This run uses the ASAP7 PDK with modified .lib files. The gates' delay, capacitance and power values were changed, so the results differ from those of the original ASAP7. The other PDK files (.lef, .gds, wire RC) are unchanged.

--- src/rtl/retire_counter.sv ---
// Retired-instruction counter: counts instrDone pulses, wrapping at 2^WIDTH.
module retire_counter #(
    parameter int WIDTH = 32
) (
    input  logic             clock,
    input  logic             reset,
    input  logic             instrDone,
    output logic [WIDTH-1:0] count_o
);

    logic [WIDTH-1:0] count_q;

    always_ff @(posedge clock or posedge reset) begin
        if (reset) begin
            count_q <= '0;
        end else if (instrDone) begin
            count_q <= count_q + WIDTH'(1);
        end
    end

    assign count_o = count_q;

endmodule

--- config.mk ---
export PLATFORM = asap7
export DESIGN_NAME = retire_counter
export DESIGN_NICKNAME = d
export VERILOG_FILES = /design/src/rtl/retire_counter.sv
export SDC_FILE = /design/constraint.sdc
export NUM_CORES = 1
export LEC_CHECK = 0
export ABC_AREA = 1
export BUFFER_PORTS_ARGS = -buffer_cell BUFx2_ASAP7_75t_R
export CAP_MARGIN = 25
export CORE_ASPECT_RATIO = 1.25
export CORE_MARGIN = 1.5
export CORE_UTILIZATION = 40
export CORNER = TC
export DETAILED_ROUTE_END_ITERATION = 16
export SYNTH_ARGS = -nofsm -noshare
export SYNTH_HDL_FRONTEND = slang
export SYNTH_SLANG_ARGS = --single-unit
export TC_NLDM_LIB_FILES = /design/modified/asap7sc7p5t_AO_RVT_TT_nldm_211120.lib /design/modified/asap7sc7p5t_INVBUF_RVT_TT_nldm_220122.lib /design/modified/asap7sc7p5t_OA_RVT_TT_nldm_211120.lib /design/modified/asap7sc7p5t_SIMPLE_RVT_TT_nldm_211120.lib /design/modified/asap7sc7p5t_SEQ_RVT_TT_nldm_220123.lib
--- constraint.sdc ---
# times in ps, capacitances in fF
create_clock -name clock -period 430 [get_ports clock]
set_input_delay 21.5 -clock clock [delete_from_list [all_inputs] [get_ports clock]]
set_output_delay 21.5 -clock clock [all_outputs]
set_load 10 [all_outputs]
--- asap7_excerpts/config.mk ---
# From asap7/config.mk (excerpt)
# A value set with ?= is a default, which the design's own settings replace.
export DONT_USE_CELLS          = *x1p*_ASAP7* *xp*_ASAP7*
export DONT_USE_CELLS          += SDF* ICG*
export IO_PLACER_H             ?= M4
export IO_PLACER_V             ?= M5
export PLACE_DENSITY ?= 0.60
export MIN_ROUTING_LAYER       ?= M2
export MIN_CLK_ROUTING_LAYER   ?= M4
export MAX_ROUTING_LAYER       ?= M7
--- asap7_excerpts/tech.lef ---
# From asap7/lef/asap7_tech_1x_201209.lef (excerpt)
LAYER M2
  TYPE ROUTING ;
  DIRECTION HORIZONTAL ;
  WIDTH 0.018 ;
  PITCH 0.045 0.036 ;
END M2
LAYER M3
  TYPE ROUTING ;
  DIRECTION VERTICAL ;
  PITCH 0.036 ;
  WIDTH 0.018 ;
END M3
LAYER M4
  TYPE ROUTING ;
  DIRECTION HORIZONTAL ;
  PITCH 0.048 ;
  WIDTH 0.024 ;
END M4
LAYER M5
  TYPE ROUTING ;
  DIRECTION VERTICAL ;
  PITCH 0.048 ;
  WIDTH 0.024 ;
END M5
LAYER M6
  TYPE ROUTING ;
  DIRECTION HORIZONTAL ;
  PITCH 0.064 ;
  WIDTH 0.032 ;
END M6
LAYER M7
  TYPE ROUTING ;
  DIRECTION VERTICAL ;
  PITCH 0.064 ;
  WIDTH 0.032 ;
  TYPE ROUTING ;
  DIRECTION VERTICAL ;
END M7
# From asap7/lef/asap7sc7p5t_28_R_1x_220121a.lef (excerpt)
SITE asap7sc7p5t
  CLASS CORE ;
  SIZE 0.054 BY 0.270 ;
END asap7sc7p5t
--- asap7_excerpts/setRC.tcl ---
# From asap7/setRC.tcl (excerpt)
# Resistance in kohm and capacitance in fF, per um of wire. Final timing uses extracted values instead.
set_layer_rc -layer M2 -resistance 4.62311E-02 -capacitance 1.84542E-01
set_layer_rc -layer M3 -resistance 3.63251E-02 -capacitance 1.53955E-01
set_layer_rc -layer M4 -resistance 2.03083E-02 -capacitance 1.89434E-01
set_layer_rc -layer M5 -resistance 1.93005E-02 -capacitance 1.71593E-01
set_layer_rc -layer M6 -resistance 1.18619E-02 -capacitance 1.76146E-01
set_layer_rc -layer M7 -resistance 1.25311E-02 -capacitance 1.47030E-01
set_wire_rc -signal -resistance 3.23151E-02 -capacitance 1.73323E-01
set_wire_rc -clock -resistance 5.13971E-02 -capacitance 1.44549E-01
--- asap7_excerpts/modified/cells.lib ---
/* modified .lib (not the original values) */
/* Excerpt of the modified library that the flow read. Cells: for some kinds of gate, the type with
   the most instances after synthesis. Some cells of the worst setup path after synthesis are
   included. Delay tables are given for some arcs of that path, cut to the rows and columns near its
   slews and loads. Of an arc's conditions, only those that set its delay on the path are kept. The
   other tables are samples, cut to their first index points. Units and nominal conditions, the same
   in each file, are given once. Everything else is left out. */
/* /design/modified/asap7sc7p5t_AO_RVT_TT_nldm_211120.lib (modified) */
library (asap7sc7p5t_AO_RVT_TT_nldm_211120) {
  delay_model : table_lookup;
  capacitive_load_unit (1,ff);
  leakage_power_unit : "1pW";
  time_unit : "1ps";
  voltage_unit : "1V";
  nom_voltage : 0.7;
  lu_table_template (delay_template_7x7_x1) {
    variable_1 : input_net_transition;
    variable_2 : total_output_net_capacitance;
  }
  cell (AOI21x1_ASAP7_75t_R) {
    area : 0.11664;
    leakage_power () {
      value : 102.837;
    }
    pin (Y) {
      direction : output;
      function : "(!A1 * !B) + (!A2 * !B)";
      timing () {
        related_pin : "A1";
        timing_sense : negative_unate;
        timing_type : combinational;
        cell_rise (delay_template_7x7_x1) {
          index_1 ("5, 10, 20");
          index_2 ("0.36, 0.72");
          values ( \
            "5.18111, 6.15005", \
            "5.97196, 6.9317", \
            "7.15195, 8.30731" \
          );
        }
      }
    }
    pin (A1) {
      direction : input;
      capacitance : 1.10139;
      rise_capacitance : 1.08784;
      fall_capacitance : 1.10139;
    }
    pin (A2) {
      direction : input;
      capacitance : 0.953656;
      rise_capacitance : 0.953656;
      fall_capacitance : 0.95284;
    }
    pin (B) {
      direction : input;
      capacitance : 1.12303;
      rise_capacitance : 1.12303;
      fall_capacitance : 1.12108;
    }
  }
}
/* /design/modified/asap7sc7p5t_INVBUF_RVT_TT_nldm_220122.lib (modified) */
library (asap7sc7p5t_INVBUF_RVT_TT_nldm_211120) {
  lu_table_template (delay_template_7x7_x1) {
    variable_1 : input_net_transition;
    variable_2 : total_output_net_capacitance;
  }
  cell (BUFx6f_ASAP7_75t_R) {
    area : 0.1458;
    leakage_power () {
      value : 380.623;
    }
    pin (Y) {
      direction : output;
      function : "A";
      timing () {
        related_pin : "A";
        timing_sense : positive_unate;
        timing_type : combinational;
        cell_rise (delay_template_7x7_x1) {
          index_1 ("5, 10");
          index_2 ("2.88, 5.76");
          values ( \
            "14.542, 16.9393", \
            "16.2557, 18.648" \
          );
        }
      }
    }
    pin (A) {
      direction : input;
      capacitance : 1.01041;
      rise_capacitance : 1.00942;
      fall_capacitance : 1.01041;
    }
  }
  cell (INVx1_ASAP7_75t_R) {
    area : 0.04374;
    leakage_power () {
      value : 68.5528;
    }
    pin (Y) {
      direction : output;
      function : "!A";
    }
    pin (A) {
      direction : input;
      capacitance : 0.595131;
      rise_capacitance : 0.595131;
      fall_capacitance : 0.594861;
    }
  }
  cell (INVx2_ASAP7_75t_R) {
    area : 0.05832;
    pin (Y) {
      direction : output;
      function : "!A";
      timing () {
        related_pin : "A";
        timing_sense : negative_unate;
        timing_type : combinational;
        cell_fall (delay_template_7x7_x1) {
          index_1 ("40, 80, 160");
          index_2 ("5.76, 11.52, 23.04");
          values ( \
            "20.5968, 29.5486, 45.3835", \
            "27.7444, 39.7545, 57.7173", \
            "36.8969, 53.3691, 77.9535" \
          );
        }
      }
    }
    pin (A) {
      direction : input;
      capacitance : 1.1451;
      rise_capacitance : 1.1451;
      fall_capacitance : 1.14395;
    }
  }
}
/* /design/modified/asap7sc7p5t_SIMPLE_RVT_TT_nldm_211120.lib (modified) */
library (asap7sc7p5t_SIMPLE_RVT_TT_nldm_211120) {
  lu_table_template (delay_template_7x7_x1) {
    variable_1 : input_net_transition;
    variable_2 : total_output_net_capacitance;
  }
  power_lut_template (power_template_7x7_x1) {
    variable_1 : input_transition_time;
    variable_2 : total_output_net_capacitance;
  }
  cell (AND3x1_ASAP7_75t_R) {
    area : 0.08748;
    leakage_power () {
      value : 159.201;
    }
    pin (Y) {
      direction : output;
      function : "(A * B * C)";
      timing () {
        related_pin : "A";
        timing_sense : positive_unate;
        timing_type : combinational;
        cell_rise (delay_template_7x7_x1) {
          index_1 ("5, 10, 20");
          index_2 ("0.72, 1.44");
          values ( \
            "12.4848, 14.6408", \
            "13.2234, 15.4064", \
            "14.8571, 16.9773" \
          );
        }
      }
    }
    pin (A) {
      direction : input;
      capacitance : 0.695911;
      rise_capacitance : 0.69514;
      fall_capacitance : 0.695911;
    }
    pin (B) {
      direction : input;
      capacitance : 0.652558;
      rise_capacitance : 0.652558;
      fall_capacitance : 0.638499;
    }
    pin (C) {
      direction : input;
      capacitance : 0.651702;
      rise_capacitance : 0.651702;
      fall_capacitance : 0.636347;
    }
  }
  cell (NAND2x1_ASAP7_75t_R) {
    area : 0.08748;
    leakage_power () {
      value : 120.431;
    }
    pin (Y) {
      direction : output;
      function : "(!A) + (!B)";
    }
    pin (A) {
      direction : input;
      capacitance : 0.891165;
      rise_capacitance : 0.891165;
      fall_capacitance : 0.858574;
    }
    pin (B) {
      direction : input;
      capacitance : 0.891298;
      rise_capacitance : 0.889959;
      fall_capacitance : 0.891298;
    }
  }
  cell (NAND2x2_ASAP7_75t_R) {
    area : 0.1458;
    pin (Y) {
      direction : output;
      function : "(!A) + (!B)";
      timing () {
        related_pin : "A";
        timing_sense : negative_unate;
        timing_type : combinational;
        cell_rise (delay_template_7x7_x1) {
          index_1 ("10, 20");
          index_2 ("1.44, 2.88");
          values ( \
            "9.36117, 11.697", \
            "12.204, 14.5782" \
          );
        }
      }
    }
    pin (A) {
      direction : input;
      capacitance : 1.72985;
      rise_capacitance : 1.72985;
      fall_capacitance : 1.66279;
    }
    pin (B) {
      direction : input;
      capacitance : 1.83557;
      rise_capacitance : 1.83433;
      fall_capacitance : 1.83557;
    }
  }
  cell (NOR2x1_ASAP7_75t_R) {
    area : 0.08748;
    leakage_power () {
      value : 81.2422;
    }
    pin (Y) {
      direction : output;
      function : "(!A * !B)";
      timing () {
        related_pin : "B";
        timing_sense : negative_unate;
        timing_type : combinational;
        cell_fall (delay_template_7x7_x1) {
          index_1 ("5, 10, 20, 40");
          index_2 ("0.72, 1.44, 2.88");
          values ( \
            "4.23935, 5.66232, 8.38236", \
            "5.16471, 6.57877, 9.37354", \
            "6.6588, 8.45544, 11.3242", \
            "8.70863, 11.1574, 14.9365" \
          );
        }
      }
      internal_power () {
        related_pin : "B";
        rise_power (power_template_7x7_x1) {
          index_1 ("5, 10");
          index_2 ("0.72, 1.44");
          values ( \
            "0.257732, 0.262783", \
            "0.24956, 0.257333" \
          );
        }
      }
    }
    pin (A) {
      direction : input;
      capacitance : 1.16158;
      rise_capacitance : 1.11794;
      fall_capacitance : 1.16158;
    }
    pin (B) {
      direction : input;
      capacitance : 1.17993;
      rise_capacitance : 1.17993;
      fall_capacitance : 1.17706;
    }
  }
  cell (OR3x1_ASAP7_75t_R) {
    area : 0.08748;
    leakage_power () {
      value : 82.9807;
    }
    pin (Y) {
      direction : output;
      function : "(A) + (B) + (C)";
      timing () {
        related_pin : "A";
        timing_sense : positive_unate;
        timing_type : combinational;
        cell_rise (delay_template_7x7_x1) {
          index_1 ("5, 10, 20");
          index_2 ("0.72, 1.44, 2.88");
          values ( \
            "11.0429, 13.5829, 18.41", \
            "12.4337, 14.969, 19.8036", \
            "14.82, 17.3614, 22.2013" \
          );
        }
      }
    }
    pin (A) {
      direction : input;
      capacitance : 0.532358;
      rise_capacitance : 0.532358;
      fall_capacitance : 0.530471;
    }
    pin (B) {
      direction : input;
      capacitance : 0.497756;
      rise_capacitance : 0.487569;
      fall_capacitance : 0.497756;
    }
    pin (C) {
      direction : input;
      capacitance : 0.498013;
      rise_capacitance : 0.486876;
      fall_capacitance : 0.498013;
    }
  }
  cell (TIEHIx1_ASAP7_75t_R) {
    area : 0.04374;
    leakage_power () {
      value : 0.94698;
    }
    pin (H) {
      direction : output;
      function : "1";
    }
  }
  cell (XOR2x2_ASAP7_75t_R) {
    area : 0.16038;
    leakage_power () {
      value : 248.867;
    }
    pin (Y) {
      direction : output;
      function : "(A * !B) + (!A * B)";
      timing () {
        related_pin : "A";
        timing_sense : negative_unate;
        timing_type : combinational;
        when : "B";
        cell_rise (delay_template_7x7_x1) {
          index_1 ("5, 10, 20");
          index_2 ("1.44, 2.88");
          values ( \
            "18.3348, 20.5075", \
            "19.2649, 21.4337", \
            "21.1208, 23.2665" \
          );
        }
      }
      internal_power () {
        related_pin : "B";
        when : "!A";
        rise_power (power_template_7x7_x1) {
          index_1 ("5, 10, 20");
          index_2 ("1.44, 2.88, 5.76");
          values ( \
            "0.154486, 0.159317, 0.165493", \
            "0.1523, 0.157398, 0.16366", \
            "0.150125, 0.154665, 0.158301" \
          );
        }
      }
    }
    pin (A) {
      direction : input;
      capacitance : 0.764295;
      rise_capacitance : 0.696492;
      fall_capacitance : 0.764295;
    }
    pin (B) {
      direction : input;
      capacitance : 0.806786;
      rise_capacitance : 0.806786;
      fall_capacitance : 0.8004;
    }
  }
}
/* /design/modified/asap7sc7p5t_SEQ_RVT_TT_nldm_220123.lib (modified) */
library (asap7sc7p5t_SEQ_RVT_TT_nldm_220123) {
  lu_table_template (delay_template_7x7) {
    variable_1 : input_net_transition;
    variable_2 : total_output_net_capacitance;
  }
  power_lut_template (passive_power_template_7x1) {
    variable_1 : input_transition_time;
  }
  cell (DFFASRHQNx1_ASAP7_75t_R) {
    area : 0.37908;
    leakage_power () {
      value : 441.489;
    }
    pin (QN) {
      direction : output;
      function : "IQN";
      timing () {
        related_pin : "CLK";
        timing_sense : non_unate;
        timing_type : rising_edge;
        cell_rise (delay_template_7x7) {
          index_1 ("5, 10");
          index_2 ("2.88, 5.76, 11.52");
          values ( \
            "65.0016, 79.1087, 103.387", \
            "66.7304, 80.8384, 105.117" \
          );
        }
      }
    }
    pin (CLK) {
      direction : input;
      capacitance : 0.513818;
      rise_capacitance : 0.513818;
      fall_capacitance : 0.511817;
      internal_power () {
        when : "(!D * !RESETN * !SETN * !QN)";
        rise_power (passive_power_template_7x1) {
          index_1 ("5, 10, 20");
          values ( \
            "0.360469, 0.356546, 0.349958" \
          );
        }
      }
    }
    pin (D) {
      direction : input;
      capacitance : 0.623464;
      rise_capacitance : 0.623464;
      fall_capacitance : 0.620218;
    }
    pin (RESETN) {
      direction : input;
      capacitance : 0.821167;
      rise_capacitance : 0.821167;
      fall_capacitance : 0.81843;
    }
    pin (SETN) {
      direction : input;
      capacitance : 1.19819;
      rise_capacitance : 1.19574;
      fall_capacitance : 1.19819;
    }
    ff (IQN,IQNN) {
      clear : "!SETN";
      clocked_on : "CLK";
      next_state : "!D";
      preset : "!RESETN";
    }
  }
}
Results with the modified .lib:
# The excerpt's cells in the synthesized netlist
# synth_cell_usage
cell,n,area_um2
NOR2x1,33,2.887
DFFASRHQNx1,32,12.131
INVx1,29,1.268
XOR2x2,21,3.368
AND3x1,17,1.487
NAND2x1,15,1.312
NAND2x2,8,1.166
INVx2,6,0.350
BUFx6f,2,0.292
AOI21x1,2,0.233
OR3x1,1,0.087
TIEHIx1,1,0.044
other types (12),38,5.336
all cells,205,29.962

# Worst setup path after synthesis, arc by arc
# No wires, ideal clock.
# synth_launch
kind,flip-flop to flip-flop
launch_clock_arrival_ps,0.0
# synth_arcs
cell,arc,edges,input_slew_ps,fanout,output_load_fF,arc_delay_ps
DFFASRHQNx1,CLK->QN,rise->rise,0.0,2,3.31,65.4
INVx2,A->Y,rise->fall,42.9,3,12.84,32.1
NAND3x2,C->Y,fall->rise,41.9,2,2.69,23.8
NOR2x2,A->Y,rise->fall,24.3,5,4.52,11.7
NAND2x2,A->Y,fall->rise,13.3,2,1.88,11.0
NOR2x1,B->Y,rise->fall,12.5,1,0.76,5.6
XOR2x2,A->Y,fall->rise,7.9,1,0.62,17.6
# synth_capture
arrival_time_ps,167.2
required_time_ps,411.6
slack_ps,244.4

Results with the modified .lib:
==> flow_metrics.tcl <==
set metrics [dict create \
    status "complete, no violations" \
    wl_m4_um 31 \
    netlist_instances 205 \
    endpoint_kind "output pin" \
    ff2ff_path_depth 6 \
    max-cap-violations 0 \
    cp-start-kind "register" \
    syn_area_um2 30.0 \
    area_growth_pct 22.6 \
    tritoncts "done" \
    io_pins 35 \
    tightest_slew_ps 65.1 \
    finalClockSkew_ps 4.07 \
    synth_warnings 1 \
    reg2reg_slack_ps 244 \
    cts_buffers 5 \
    ir_drop_mv 1.70 \
    path_class "register to output pin" \
    wl_m2_um 209 \
    clk_latency_ps 49 \
    cts-htree-levels 2 \
    largest_reg_flops 32 \
    drv_slew 0 \
    dieHeight_um 12.7 \
    relSlewSlack 0.797 \
    grt_pass1_wl_um 870 \
    finalNetCount 282 \
    yosys-top-cells-count "NOR2x1, DFFASRHQNx1, INVx1, XOR2x2, AND3x1" \
    tns_ps 0 \
    finalCriticalPeriod_ps 213 \
    finalSetupViolCount 0 \
    die_area_um2 136 \
    routed_wl_um 541 \
    fp-row-count 35 \
    wl_m3_um 287 \
    required_ps 409 \
    synth_area_leaders "DFFASRHQNx1, XOR2x2, NOR2x1" \
    core_area_um2 73.0 \
    seqCellArea_um2 12.1 \
    rsz0062_at_grt "no" \
    cts_root_buf "BUFx2" \
    crit_path_max_fanout 4 \
    start_util 0.411 \
    drive_gt1_frac 0.358 \
    io_buffers 34 \
    die_w_um 10.7 \
    fin_crit_sh 0.495 \
    hold-worst-slack_ps 4.80 \
    grt_overflow 0 \
    ys.flop_type "DFFASRHQNx1" \
    synth_top_cell_by_area "DFFASRHQNx1" \
    yosysSeqAreaShare 0.405 \
    grt_pass1_vias 1781 \
    min_path_cells 2 \
    worstPathArrival_ps 191 \
    power_leakage_uw 0.0320 \
    n_fill_cell 426 \
    synth_top_area_frac 0.405 \
    via_count 1789 \
    ys_ff_latch 32 \
    ant_nets 0 \
    gp_congestion 0.526 \
    dp_hpwl_um 449 \
    ctsResizeCount 0 \
    hold_path.class "input port to register" \
    clock_path_buffers 2 \
    cts_setup_buffers 0 \
    async_flop_share 1.00 \
    fmax_mhz 4700 \
    drt-pass1-iter-count 2 \
    drc 0 \
    avgViaCountPerCell 5.13 \
    diodes 0 \
    wl_per_cell_um 1.55 \
    yosysUniqueCellTypes 24 \
    cts_sinks 32 \
    synth.most_common_cell "NOR2x1" \
    drt_iter0_drc 27 \
    final_hold_viol_count 0 \
    power_density_nw_per_um2 8550 \
    multi_input_area_um2 15.7 \
    grtUsageTotal 0.0516 \
    clkTransAtPathRegs_ps 31 \
    grt_max_degree 33 \
    syn_avg_cell_area_um2 0.146 \
]
worst max-delay path, cell delays in order (launching register included):
cell and delay [ps]:
DFFASRHQNx1 86, INVx2 16, BUFx2 39
where the power goes:
part	switching, µW	internal, µW	total, µW	leakage (µW)
registers	18.3	113	131	0.00811
logic	95.8	38.9	135	0.0234
clock network	30.3	18.1	48.5	0.000515
cell usage in the layout, fill, tap and decap left out, drive strengths merged, types with 2 or more instances in the layout:
master / instances
BUF: 44
AND3: 19
NOR2: 37
AND4: 3
AO21: 2
DFFASRHQN: 32
NAND2: 23
INV: 38
NOR3: 5
TIEHI: 32
AOI21: 2
NAND3: 4
XOR2: 27
AND2: 9
metal layers:
layer	track usage	part of all wire	up-vias
M7	0	0	-
M6	0	0	0
M5	0.0131	0.022	0
M4	0.0206	0.057	17
M3	0.113	0.53	56
M2	0.103	0.39	1000
M1	-	-	716
logic make-up (layout without fill, tap and decap cells):
group,count (synthesis),in the layout,share of synthesized area
flip-flops,32,32,0.405
other,1,32,0.00146
AO/OA/AOI/OAI,4,4,0.0136
buffers and inverters,39,82,0.0691
AND/OR/NAND/NOR,101,101,0.358
XOR/XNOR,28,28,0.153
final cells by class:
type,instances,area share
Multi-Input combinational cell,133,0.428
Sequential cell,32,0.330
Timing Repair Buffer,38,0.0857
Tap cell,70,0.0556
Inverter,37,0.0484
Tie cell,32,0.0381
Clock buffer,6,0.0123
Clock inverter,1,0.00198
worst paths after layout:
check	from	to
hold / removal	instrDone	count_o[0]
setup reg to reg	count_o[0]	count_o[29]
setup / recovery	count_o[8]	count_o[8]
max in group asynchronous	reset	count_o[15]
min in group asynchronous	reset	count_o[20]
hold reg to reg	count_o[28]	count_o[28]
metrics by stage:
step / utilization / power [µW] / std cells / setup WS (ps) / cell area (µm²)
after detailed placement: 0.487 / 268 / 338 / 251 / 35.5
after global placement: 0.487 / 268 / 338 / 253 / 35.5
after floorplan: - / 249 / 236 / 244 / 31.3
after CTS: 0.494 / 315 / 345 / 215 / 36.1
after global routing: 0.503 / 326 / 349 / 207 / 36.7
final: 0.503 / 314 / 349 / 217 / 36.7
what timing repair did:
action                                 CTS  global route
endpoints found under the hold margin    0            15
setup endpoints to repair                0             0
hold buffers                             0             2
Note: power is estimated with default switching activity, not from simulation.
